$ cat src/rtl/jk_bank_ctrl.sv
`default_nettype none
// ============================================================================
// Module   : jk_bank_ctrl
// Purpose  : Round-robin controller sharing one bank of WIDTH external JK
//            flip-flops among NREQ requesters. Each request (read, reset,
//            set, toggle on one bit) is applied to the bank for exactly one
//            clock, the resulting q is sampled, and it is returned with a
//            one-cycle acknowledge.
// Ports    : clk     - clock, rising edge
//            rst     - asynchronous active-low reset
//            req     - per-requester request level, held until ack
//            op      - per-requester op, 2 bits each (00 rd,01 rst,10 set,11 tgl)
//            idx     - per-requester target bit index, IDXW bits each
//            ack     - one-hot completion pulse
//            rdata   - targeted q after the operation, valid with ack
//            err     - granted index was out of range, valid with ack
//            busy    - controller is not idle
//            gnt_id  - requester currently being served
//            jk_j    - to bank j inputs
//            jk_k    - to bank k inputs
//            jk_q    - from bank q outputs
// Revision : 1.0 - initial release
// ============================================================================
module jk_bank_ctrl #(
  parameter int NREQ  = 4,
  parameter int WIDTH = 8,
  parameter int IDXW  = $clog2(WIDTH)
) (
  input  logic                      clk,
  input  logic                      rst,
  input  logic [NREQ-1:0]           req,
  input  logic [2*NREQ-1:0]         op,
  input  logic [IDXW*NREQ-1:0]      idx,
  output logic [NREQ-1:0]           ack,
  output logic                      rdata,
  output logic                      err,
  output logic                      busy,
  output logic [$clog2(NREQ)-1:0]   gnt_id,
  output logic [WIDTH-1:0]          jk_j,
  output logic [WIDTH-1:0]          jk_k,
  input  logic [WIDTH-1:0]          jk_q
);

  localparam int GW = $clog2(NREQ);

  typedef enum logic [1:0] {
    S_IDLE  = 2'd0,
    S_APPLY = 2'd1,
    S_CAPT  = 2'd2,
    S_DONE  = 2'd3
  } state_t;

  state_t              state_q,  state_d;
  logic [GW-1:0]       ptr_q,    ptr_d;
  logic [GW-1:0]       gnt_id_q, gnt_id_d;
  logic [1:0]          op_q,     op_d;
  logic [IDXW-1:0]     idx_q,    idx_d;
  logic [NREQ-1:0]     ack_q,    ack_d;
  logic                rdata_q,  rdata_d;
  logic                err_q,    err_d;
  logic                busy_q,   busy_d;
  logic [WIDTH-1:0]    jk_j_q,   jk_j_d;
  logic [WIDTH-1:0]    jk_k_q,   jk_k_d;

  // Round-robin winner selection
  logic                found;
  logic [GW-1:0]       win_id;
  logic [1:0]          win_op;
  logic [IDXW-1:0]     win_idx;
  logic [GW:0]         cand_sum;
  logic [GW-1:0]       cand;

  always_comb begin
    found    = 1'b0;
    win_id   = '0;
    win_op   = '0;
    win_idx  = '0;
    cand_sum = '0;
    cand     = '0;
    for (int k = 0; k < NREQ; k++) begin
      // One extra bit so the modulo-NREQ wrap works for non-power-of-two NREQ
      cand_sum = {1'b0, ptr_q} + (GW+1)'(k);
      if (cand_sum >= (GW+1)'(NREQ)) begin
        cand_sum = cand_sum - (GW+1)'(NREQ);
      end
      cand = cand_sum[GW-1:0];
      // Constant-index selects: scan every requester and match the candidate
      for (int r = 0; r < NREQ; r++) begin
        if (!found && (cand == GW'(r)) && req[r]) begin
          found   = 1'b1;
          win_id  = cand;
          win_op  = op[2*r +: 2];
          win_idx = idx[IDXW*r +: IDXW];
        end
      end
    end
  end

  // Next-state and registered-output logic
  logic hit;

  always_comb begin
    state_d  = state_q;
    ptr_d    = ptr_q;
    gnt_id_d = gnt_id_q;
    op_d     = op_q;
    idx_d    = idx_q;
    ack_d    = '0;
    rdata_d  = rdata_q;
    err_d    = err_q;
    jk_j_d   = '0;
    jk_k_d   = '0;
    hit      = 1'b0;

    case (state_q)
      S_IDLE: begin
        if (found) begin
          state_d  = S_APPLY;
          gnt_id_d = win_id;
          op_d     = win_op;
          idx_d    = win_idx;
          ptr_d    = (win_id == GW'(NREQ-1)) ? '0 : win_id + GW'(1);
          // j = op[1], k = op[0]; an out-of-range index matches no bit,
          // so nothing is driven for it
          for (int i = 0; i < WIDTH; i++) begin
            if (win_idx == IDXW'(i)) begin
              jk_j_d[i] = win_op[1];
              jk_k_d[i] = win_op[0];
            end
          end
        end
      end
      S_APPLY: begin
        state_d = S_CAPT;
      end
      S_CAPT: begin
        state_d         = S_DONE;
        ack_d[gnt_id_q] = 1'b1;
        rdata_d         = 1'b0;
        for (int i = 0; i < WIDTH; i++) begin
          if (idx_q == IDXW'(i)) begin
            hit     = 1'b1;
            rdata_d = jk_q[i];
          end
        end
        err_d = ~hit;
      end
      S_DONE: begin
        state_d = S_IDLE;
      end
      default: begin
        state_d = S_IDLE;
      end
    endcase

    busy_d = (state_d != S_IDLE);
  end

  always_ff @(posedge clk or negedge rst) begin
    if (!rst) begin
      state_q  <= S_IDLE;
      ptr_q    <= '0;
      gnt_id_q <= '0;
      op_q     <= '0;
      idx_q    <= '0;
      ack_q    <= '0;
      rdata_q  <= 1'b0;
      err_q    <= 1'b0;
      busy_q   <= 1'b0;
      jk_j_q   <= '0;
      jk_k_q   <= '0;
    end else begin
      state_q  <= state_d;
      ptr_q    <= ptr_d;
      gnt_id_q <= gnt_id_d;
      op_q     <= op_d;
      idx_q    <= idx_d;
      ack_q    <= ack_d;
      rdata_q  <= rdata_d;
      err_q    <= err_d;
      busy_q   <= busy_d;
      jk_j_q   <= jk_j_d;
      jk_k_q   <= jk_k_d;
    end
  end

  assign ack    = ack_q;
  assign rdata  = rdata_q;
  assign err    = err_q;
  assign busy   = busy_q;
  assign gnt_id = gnt_id_q;
  assign jk_j   = jk_j_q;
  assign jk_k   = jk_k_q;

endmodule
`default_nettype wire

$ cat config.mk
export PLATFORM = ihp-sg13g2
export DESIGN_NAME = jk_bank_ctrl
export DESIGN_NICKNAME = d
export VERILOG_FILES = /design/src/rtl/jk_bank_ctrl.sv
export SDC_FILE = /design/constraint.sdc
export NUM_CORES = 1
export LEC_CHECK = 0
export BUFFER_PORTS_ARGS = -buffer_cell sg13g2_buf_4
export CORE_MARGIN = 24
export CORE_UTILIZATION = 50
export CTS_CLUSTER_DIAMETER = 60
export DETAILED_ROUTE_END_ITERATION = 6
export PLACE_DENSITY = 0.86
export SETUP_SLACK_MARGIN = 0.5
export SLEW_MARGIN = 25
export SYNTH_ARGS = -nofsm -noshare
export SYNTH_HDL_FRONTEND = slang
export SYNTH_SLANG_ARGS = --single-unit
$ cat constraint.sdc
create_clock -name clk -period 1.5 [get_ports clk]
set_input_delay 0.075 -clock clk [delete_from_list [all_inputs] [get_ports clk]]
set_output_delay 0.075 -clock clk [all_outputs]
set_load 0.03 [all_outputs]
==> impl_metrics.yaml, run 1 <==
status:
  status: "complete, no violations"
placement:
  placed_cells: 210
  hpwl_mm: 5.593
  gp_routability_congestion: 0.5773
  buffers_added_on_ports: 57
  post_placement_setup_slack_ps: 19.34
  dpl_cell_area_um2: 3551
floorplan:
  io_pins: 59
  initial_core_util_pct: 54.43
  core_region_area_um2: 4997
  die_h_um: 121.8
  tap_cells: 0
  die-width_um: 121.8
  row_count: 18
  dieArea_um2: 14820
logic_synthesis:
  yosys.cell_count.top_type: "dfrbpq_1"
  synth_fp_nets: 181
  ys_top_cells_by_count: "dfrbpq_1 (31), nand2_1 (13), nor2_1 (12), nor3_1 (12), nand4_1 (10)"
  synthDistinctLibCells: 28
  synth-seq-cells: 31
  synth_seq_area_share_pct: 55.84
  synth.yosys.warnings: 1
  synth_ff_type: "dfrbpq_1"
  syn_area_per_cell_um2: 18.50
  syn-cell-area_um2: 2720
  synth.top_cell.area_share_pct: 55.84
  synth_area_leaders: "dfrbpq_1 (56%), nand4_1 (4.0%), nor3_1 (4.0%)"
  gate_count_post_synth: 147
  yosys.area.top_type: "dfrbpq_1"
sta:
  finalHoldViolCount: 0
  min_period_ps: 1337
  worst_hold_slack_ps: 34.06
  clock-skew-final_ps: 5.670
  total_negative_slack_for_setup_checks_ps: 0
  setup-violations-final: 0
  slew-limit-headroom_pct: 89.21
  worst_slew_pin_slew_ps: 270.5
  final-max-slew-violation-count: 0
  clock.fmax_ghz: 0.7479
  setup_ws_ps: 163.0
  drv_fanout: 0
  finalCritPeriodShare_pct: 89.13
  rsz0062_at_grt: "true"
setup_path:
  critical_path.startpoint_type: "flop"
  worstPathCellList: "buf_1 > nor2b_2 > o21ai_1 > buf_2 > a22oi_1 > nand3b_1 > a22oi_1 > buf_2 > nor3_2"
  critPathKind: "flop to flop"
  critPathBufInv: 3
  crit_required_ps: 1590
  crit_slowest_cell: "dfrbpq_2"
  worst_setup_path_end_kind: "flop"
  critical_path.top_delay_family: "buffers and inverters"
  cp_max_fo: 8
  critical-path-max-stage-delay_ps: 220
  cp_data_arrival_time_ps: 1430
clocking:
  cts.root.buffer_cell: "buf_4"
  numCtsBuffers: 9
  insertion_delay_ps: 220
  deepest_clock_path_buffer_count: 2
  htreeDepth: 3
  cts_tree: "done"
  cts.clk_slew.worst_paths_ps: 40
  cts_num_sinks: 31
  cts_hold_buffers: 0
global_routing:
  grt_first_pass_wirelength_mm: 11.13
  initial_antenna_violation_count: 0
  gr-max-usage-layer: "Metal2"
  grt.metal4_usage_pct: 0.4203
  grt_use_total_pct: 7.148
  grt.metal3_usage_pct: 11.11
  gr-total-overflow: 0
  first_global_vias: 1557
  globalRoutemetal2Util_pct: 17.91
  grt_start_max_net_pins: 9
detailed_routing:
  dr_wl_metal4_um: 531
  firstDrtPassIters: 4
  metal2_length_mm: 3.727
  detail_route.wirelength_mm: 7.537
  drt_first_iter_violations: 157
  routed_wire_length_per_instance_um: 29.56
  num_vias: 1535
  avgViaCountPerCell: 6.020
  metal3WireLength_mm: 3.274
  drc: 0
  antenna_left: 0
power_and_ir_drop:
  vdd_drop_max_mv: 6.108
  powerDensity_nw_per_um2: 786.1
  power.leakage_uw: 0.09588
final_layout:
  finalNetCount: 284
  finalNonFillerCells: 255
  nFillCells: 187
  n_antenna_cell: 0
  final_layout_size_suffix_gt1_share_pct: 39.22
  final_design_area_no_fill_um2: 4059
  syn_to_final_growth_pct: 49.23
hold_path:
  hold_path_class: "input port to async pin"
run:
  cap_viol_max_count: 0
[logic make-up (layout without fill, tap and decap cells)]
family / count (synthesis) / count (layout) / share of synthesized area, %
compound gates: 19 / 19 / 7.068
xor+xnor: 2 / 2 / 1.067
buf+inv: 11 / 119 / 4.270
flops: 31 / 31 / 55.84
mux: 6 / 6 / 5.537
other cells: 1 / 1 / 0.2669
simple gates: 77 / 77 / 25.95
[final timing paths]
| check | cells past startpoint | startpoint | slack, ps | endpoint |
|---|---|---|---|---|
| max in group asynchronous | 3 | rst | 1000 | ptr_q[1] |
| worst max register to register | 9 | ptr_q[1] | 160 | jk_j[7] |
| worst min-delay path | 1 | rst | 30 | jk_j[3] |
| worst min register to register | 2 | rdata | 300 | rdata |
| min in group clk | 5 | req[1] | 160 | ptr_q[1] |
| worst max-delay path | 9 | ptr_q[1] | 160 | jk_j[7] |
[what timing repair did]
action | CTS | global route
pin swaps | 18 | 18
hold endpoints to repair | 0 | 0
gates resized for setup | 12 | 9
setup buffers | 21 | 8
setup endpoints to repair | 22 | 23
[cell usage in the layout, fill, tap and decap left out, types with 3 or more instances in the layout]
cell      instances
nand4_1          10
mux2_1            3
nor2b_2           3
o21ai_1           9
a22oi_1           3
and2_1            3
buf_4            67
or2_1             3
nand3_1           6
nand2b_1          4
buf_1            31
buf_2            13
nand2_1          11
nor3_2            5
dfrbpq_1         29
nor2_2            3
nor3_1            7
a21oi_1           4
nand3b_1          7
inv_1             6
nor2_1            9
[metrics by stage]
| step | power, µW | util, % |
|---|---|---|
| floorplan | 2153 | - |
| global placement | 2450 | 71.06 |
| detailed placement | 2497 | 71.06 |
| CTS | 3094 | 79.12 |
| global route | 3351 | 81.23 |
| finish | 3191 | 81.23 |
[registers in the layout, summed over array words and instances, names as in the netlist]
| register | flops |
|---|---|
| ptr_q | 2 |
| ack | 4 |
| busy | 1 |
| jk_k | 8 |
| rdata | 1 |
| gnt_id | 2 |
| state_q | 2 |
| idx_q | 3 |
| jk_j | 8 |
[layer usage]
layer | up-vias | part of all wire (%)
Metal1 | 756 | -
Metal2 | 696 | 49
Metal3 | 81 | 43
Metal4 | 2 | 7.0
Metal5 | - | 0.040
[worst register-to-register path, stage by stage, from the launching register on]
cell and delay [ps]:
dfrbpq_2 220, buf_1 90, nor2b_2 50, o21ai_1 60, buf_2 110, a22oi_1 170
nand3b_1 180, a22oi_1 120, buf_2 150, nor3_2 70
[power breakdown]
group	total (µW)	internal, µW	switching, µW
registers	1540	1410	125
logic	1190	594	592
clock network	469	266	203
[area by class of cell]
class / instances / area, µm² / area share [%]
Clock buffer: 15 / 174.2 / 4.291
Clock inverter: 1 / 5.443 / 0.1341
Inverter: 6 / 34.47 / 0.8494
Multi-Input combinational cell: 104 / 1150 / 28.34
Sequential cell: 31 / 1522 / 37.51
Tie cell: 1 / 7.258 / 0.1788
Timing Repair Buffer: 97 / 1165 / 28.70
Power figures use the tool's default switching activity.
==> inputs of run 2 (changes only) <==
--- a/config.mk
+++ b/config.mk
@@ -10,7 +10,7 @@
 export CORE_UTILIZATION = 50
 export CTS_CLUSTER_DIAMETER = 60
 export DETAILED_ROUTE_END_ITERATION = 6
-export PLACE_DENSITY = 0.86
+export PLACE_DENSITY_LB_ADDON = 0.25
 export SETUP_SLACK_MARGIN = 0.5
 export SLEW_MARGIN = 25
 export SYNTH_ARGS = -nofsm -noshare
==> run 2 against run 1 <==
Against the previous run:
- combinational power is essentially flat
- die area is the same
- hold slack gained 26 ps
- total power shrank 0.93%
- critical path depth grew 2
- clock power shrank 3%
- non-clock buffer count shrank 2
- fmax grew 0.85%
- sequential share of layout area grew 0.30 points
- largest cell class unchanged
==> impl_metrics.yaml, run 2 (synthesis gave the netlist of run 1 again) <==
clocking:
  cts_hold_buffers: 0
  numCtsBuffers: 9
  deepest_clock_path_buffer_count: 2
  cts_num_sinks: 31
  htreeDepth: 3
  cts_tree: "done"
  insertion_delay_ps: 210
  cts.clk_slew.worst_paths_ps: 40
  cts.root.buffer_cell: "buf_4"
sta:
  clock.fmax_ghz: 0.7543
  finalHoldViolCount: 0
  setup-violations-final: 0
  worst_slew_pin_slew_ps: 258.3
  clock-skew-final_ps: 4.125
  final-max-slew-violation-count: 0
  total_negative_slack_for_setup_checks_ps: 0
  slew-limit-headroom_pct: 89.70
  finalCritPeriodShare_pct: 88.38
  setup_ws_ps: 174.3
  drv_fanout: 0
  rsz0062_at_grt: "true"
  min_period_ps: 1326
placement:
  hpwl_mm: 5.466
  gp_routability_congestion: 0.5795
  buffers_added_on_ports: 57
  post_placement_setup_slack_ps: 97.10
final_layout:
  mostFrequentLayoutCells: "buf_4 (66), buf_1 (33), dfrbpq_1 (29), nand2_1 (12), buf_2 (11)"
  finalCoreUtilization_pct: 80.57
  syn_to_final_growth_pct: 48.03
  n_antenna_cell: 0
  layout_commonest_cell: "buf_4"
  final-seq-area_um2: 1522
  multi_input_comb_area_um2: 1159
  final_layout_size_suffix_gt1_share_pct: 38.74
  finalNetCount: 282
  nFillCells: 189
setup_path:
  worst_setup_path_end_kind: "flop"
  cp_data_arrival_time_ps: 1420
  r2r_end: "jk_k[3]"
  critPathBufInv: 5
  critical_path.startpoint_type: "flop"
  r2r.worst_path.cells: 11
  worstPathCellList: "buf_1 > a21o_1 > a221oi_1 > buf_2 > nand2_1 > nand4_1 > buf_2 > buf_2 > nand2_2 > buf_1 > nor2_1"
  crit_top_cell: "buf_2"
  rrSetupSlack_ps: 170
  critical_path.top_delay_family: "buffers and inverters"
  crit_required_ps: 1590
  cp_max_fo: 7
  crit_slowest_cell: "dfrbpq_2"
  critPathKind: "flop to flop"
  crit-reg2reg-launch: "ptr_q[1]"
  critical-path-max-stage-delay_ps: 210
global_routing:
  grt_first_pass_wirelength_mm: 9.957
  first_global_vias: 1422
  initial_antenna_violation_count: 0
  gr-total-overflow: 0
  grt_start_max_net_pins: 9
  grt_use_total_pct: 6.444
power_and_ir_drop:
  powerDensity_nw_per_um2: 785.1
  cell_internal_pwr_uw: 2245
  power_switching_share_pct: 28.96
  vdd_drop_max_mv: 5.782
  pwr-share-comb_pct: 36.9
  power.leakage_uw: 0.09552
  power.switching_uw: 915.5
  sequentialPowerShare_pct: 48.6
  power_frac_clock_pct: 14.4
detailed_routing:
  routed_wire_length_per_instance_um: 28.36
  firstDrtPassIters: 4
  num_vias: 1532
  avgViaCountPerCell: 6.055
  detail_route.wirelength_mm: 7.176
  drt_first_iter_violations: 116
  drc: 0
  antenna_left: 0
status:
  status: "complete, no violations"
floorplan:
  die-width_um: 121.8
  io_pins: 59
  row_count: 18
  dieArea_um2: 14820
  tap_cells: 0
  initial_core_util_pct: 54.43
  core_region_area_um2: 4997
  die_h_um: 121.8
hold_path:
  hold_path_class: "input port to async pin"
run:
  cap_viol_max_count: 0
[run 2: area by class of cell]
cell class	instances	share of cell area (%)
Multi-Input combinational cell	104	28.80
Timing Repair Buffer	95	27.90
Tie cell	1	0.1803
Sequential cell	31	37.81
Clock inverter	1	0.1352
Clock buffer	15	4.326
Inverter	6	0.8562
[run 2: worst max-delay path by stage]
stage | startpoint | end | slack, ps | depth (start not counted)
after floorplan | ptr_q[1] | jk_j[4] | 340 | 6
after global placement | ptr_q[1] | jk_k[7] | 140 | 6
after detailed placement | ptr_q[0] | jk_j[7] | 100 | 6
after CTS | ptr_q[1] | jk_j[2] | 190 | 7
after global routing | ptr_q[1] | jk_j[3] | 100 | 10
final | ptr_q[1] | jk_k[3] | 170 | 11
[run 2: repair_timing]
action,in CTS,in global routing
endpoints found under the hold margin,0,0
setup buffers,13,14
resized for setup,9,9
pin swaps,13,16
endpoints found under the setup margin,23,23
cloned,0,0
[run 2: power groups by stage]
| stage | logic (µW) | clock network [µW] | registers (µW) |
|---|---|---|---|
| floorplan | 541 | 0 | 1610 |
| global placement | 914 | 0 | 1530 |
| detailed placement | 940 | 0 | 1550 |
| CTS | 1040 | 464 | 1540 |
| global route | 1250 | 502 | 1560 |
| finish | 1170 | 456 | 1540 |
[run 2: worst register-to-register path, delay by kind of cell, from the launching register on]
family          cells  stage delay [ps]
simple gates        4              240
compound gates      2              240
buf+inv             5              500
flops               1              210
[run 2: metrics by stage]
| step | power, µW | instance area, µm² | std cells | hold WS [ps] |
|---|---|---|---|---|
| 2_1_floorplan | 2153 | 2727 | 147 | 172.0 |
| 3_3_place_gp | 2442 | 3551 | 210 | 276.3 |
| 3_5_place_dp | 2492 | 3551 | 210 | 274.9 |
| 4_1_cts | 3042 | 3870 | 239 | 53.66 |
| 5_1_grt | 3310 | 4026 | 253 | 44.34 |
| 6_report | 3161 | 4026 | 253 | 60.26 |
[run 2: metal layers]
layer | wire length, µm | global-route usage, % | up-vias
Metal1 | - | - | 758
Metal2 | 3319 | 15.71 | 706
Metal3 | 3499 | 10.64 | 68
Metal4 | 357 | 0 | 0
Metal5 | 0 | 0 | -
==> inputs of run 3 (changes only) <==
--- a/config.mk
+++ b/config.mk
@@ -6,8 +6,8 @@
 export NUM_CORES = 1
 export LEC_CHECK = 0
 export BUFFER_PORTS_ARGS = -buffer_cell sg13g2_buf_4
-export CORE_MARGIN = 24
-export CORE_UTILIZATION = 50
+export CORE_MARGIN = 25
+export CORE_UTILIZATION = 30
 export CTS_CLUSTER_DIAMETER = 60
 export DETAILED_ROUTE_END_ITERATION = 6
 export PLACE_DENSITY_LB_ADDON = 0.25
==> run 3 against run 2 <==
Against the previous run:
- core utilization shrank 35 points
- combinational power down 10%
- sequential power barely moved
- total power fell by 3.5%
- register-to-register slack hardly changed
- clock power increased by 2%
- sequential cell count unchanged
- die area is 42% higher
- critical path depth shrank 5
- critical endpoint is now jk_k[4]
- largest cell class unchanged
==> impl_metrics.yaml, run 3 (synthesis gave the netlist of run 1 again) <==
floorplan:
  core_region_area_um2: 8578
  io_pins: 59
  initial_core_util_pct: 31.70
  tap_cells: 0
  die_h_um: 145.2
  row_count: 24
  die-width_um: 145.2
  dieArea_um2: 21090
setup_path:
  cp_max_fo: 6
  crit_required_ps: 1590
  cp_data_arrival_time_ps: 1400
  critical_path.startpoint_type: "flop"
  r2r.worst_path.cells: 6
  r2r_end: "jk_k[4]"
  critPathKind: "flop to flop"
  crit-reg2reg-launch: "ptr_q[0]"
  rrSetupSlack_ps: 190
  worst_setup_path_end_kind: "flop"
clocking:
  numCtsBuffers: 9
  cts_num_sinks: 31
  insertion_delay_ps: 210
  cts.clk_slew.worst_paths_ps: 40
  cts_hold_buffers: 0
  cts_tree: "done"
  cts.root.buffer_cell: "buf_4"
  htreeDepth: 3
  deepest_clock_path_buffer_count: 2
sta:
  finalHoldViolCount: 0
  setup_ws_ps: 186.2
  rsz0062_at_grt: "true"
  drv_fanout: 0
  clock.fmax_ghz: 0.7611
  final-max-slew-violation-count: 0
  worst_slew_pin_slew_ps: 317.6
  finalCritPeriodShare_pct: 87.59
  min_period_ps: 1314
  setup-violations-final: 0
  total_negative_slack_for_setup_checks_ps: 0
  clock-skew-final_ps: 6.235
  slew-limit-headroom_pct: 87.33
global_routing:
  initial_antenna_violation_count: 0
  grt_first_pass_wirelength_mm: 9.900
  gr-total-overflow: 0
  first_global_vias: 1399
  grt_start_max_net_pins: 9
  grt_use_total_pct: 4.379
detailed_routing:
  detail_route.wirelength_mm: 6.633
  routed_wire_length_per_instance_um: 27.64
  drc: 0
  num_vias: 1359
  avgViaCountPerCell: 5.663
  firstDrtPassIters: 4
  drt_first_iter_violations: 84
  antenna_left: 0
final_layout:
  final_layout_size_suffix_gt1_share_pct: 36.25
  n_antenna_cell: 0
  final-seq-area_um2: 1522
  finalNetCount: 269
  final_design_area_no_fill_um2: 3886
  multi_input_comb_area_um2: 1118
  syn_to_final_growth_pct: 42.90
  layout_commonest_cell: "buf_4"
  nFillCells: 539
  mostFrequentLayoutCells: "buf_4 (66), dfrbpq_1 (29), buf_1 (24), nand2_1 (12), nor2_1 (11)"
power_and_ir_drop:
  power_switching_share_pct: 27.75
  powerDensity_nw_per_um2: 785.1
  sequentialPowerShare_pct: 50.3
  power_frac_clock_pct: 15.3
  cell_internal_pwr_uw: 2204
  vdd_drop_max_mv: 7.124
  pwr-share-comb_pct: 34.4
  power.switching_uw: 846.7
  power.leakage_uw: 0.3141
  fin_total_pwr_uw: 3051
placement:
  dpl_cell_area_um2: 3545
  hpwl_mm: 5.249
  gp_routability_congestion: 0.5354
  buffers_added_on_ports: 57
  post_placement_setup_slack_ps: 100.2
hold_path:
  hold_path_class: "input port to async pin"
status:
  status: "complete, no violations"
run:
  cap_viol_max_count: 0
==> run 3: critical path: stages (launching register included) <==
cell,delay [ps]
dfrbpq_2,210
nand2b_1,90
a221oi_1,190
nand3b_1,120
nand4_1,270
or2_1,230
nor3_2,80
==> run 3: repair_timing <==
item / 4_1_cts / 5_1_grt
setup endpoints to repair: 21 / 23
pin swaps: 10 / 6
setup buffers: 10 / 5
resized for setup: 4 / 7
==> run 3: cell type report <==
cell class	instances	share of cell area [%]
inverters	6	0.9804
clock inverters	1	0.1401
flip-flops and latches	31	39.17
tie cells	1	0.1867
clock buffers	15	4.482
multi-input cells	104	28.76
repair buffers	82	26.28
==> run 3: how the worst max path moves through the flow <==
stage	start	to	slack (ps)	cells past startpoint
floorplan	ptr_q[1]	jk_j[4]	340	6
global placement	ptr_q[0]	jk_j[5]	180	6
detailed placement	ptr_q[0]	jk_j[5]	100	6
CTS	ptr_q[1]	jk_j[5]	240	6
global route	ptr_q[0]	jk_k[2]	80	6
finish	ptr_q[0]	jk_k[4]	190	6
==> run 3: power by group through the flow <==
stage	logic, µW	clock network [µW]	registers [µW]
2_1_floorplan	541	0	1610
3_3_place_gp	941	0	1540
3_5_place_dp	939	0	1550
4_1_cts	1000	479	1540
5_1_grt	1150	523	1550
6_report	1050	467	1530
==> run 3: per-stage QoR <==
step / hold slack (ps) / std cells / util, %
after global placement: 277.4 / 209 / 41.33
after detailed placement: 286.6 / 209 / 41.33
after global routing: 50.24 / 240 / 45.30
after floorplan: 172.0 / 147 / -
after CTS: 68.38 / 235 / 44.50
final: 71.35 / 240 / 45.30
==> run 3: per-layer routing <==
metal   vias up  global-route usage [%]  wire length, µm
Metal1      730                       -                -
Metal5        -                       0                0
Metal2      604                   11.17             3634
Metal3       25                   6.834             2857
Metal4        0                       0              141
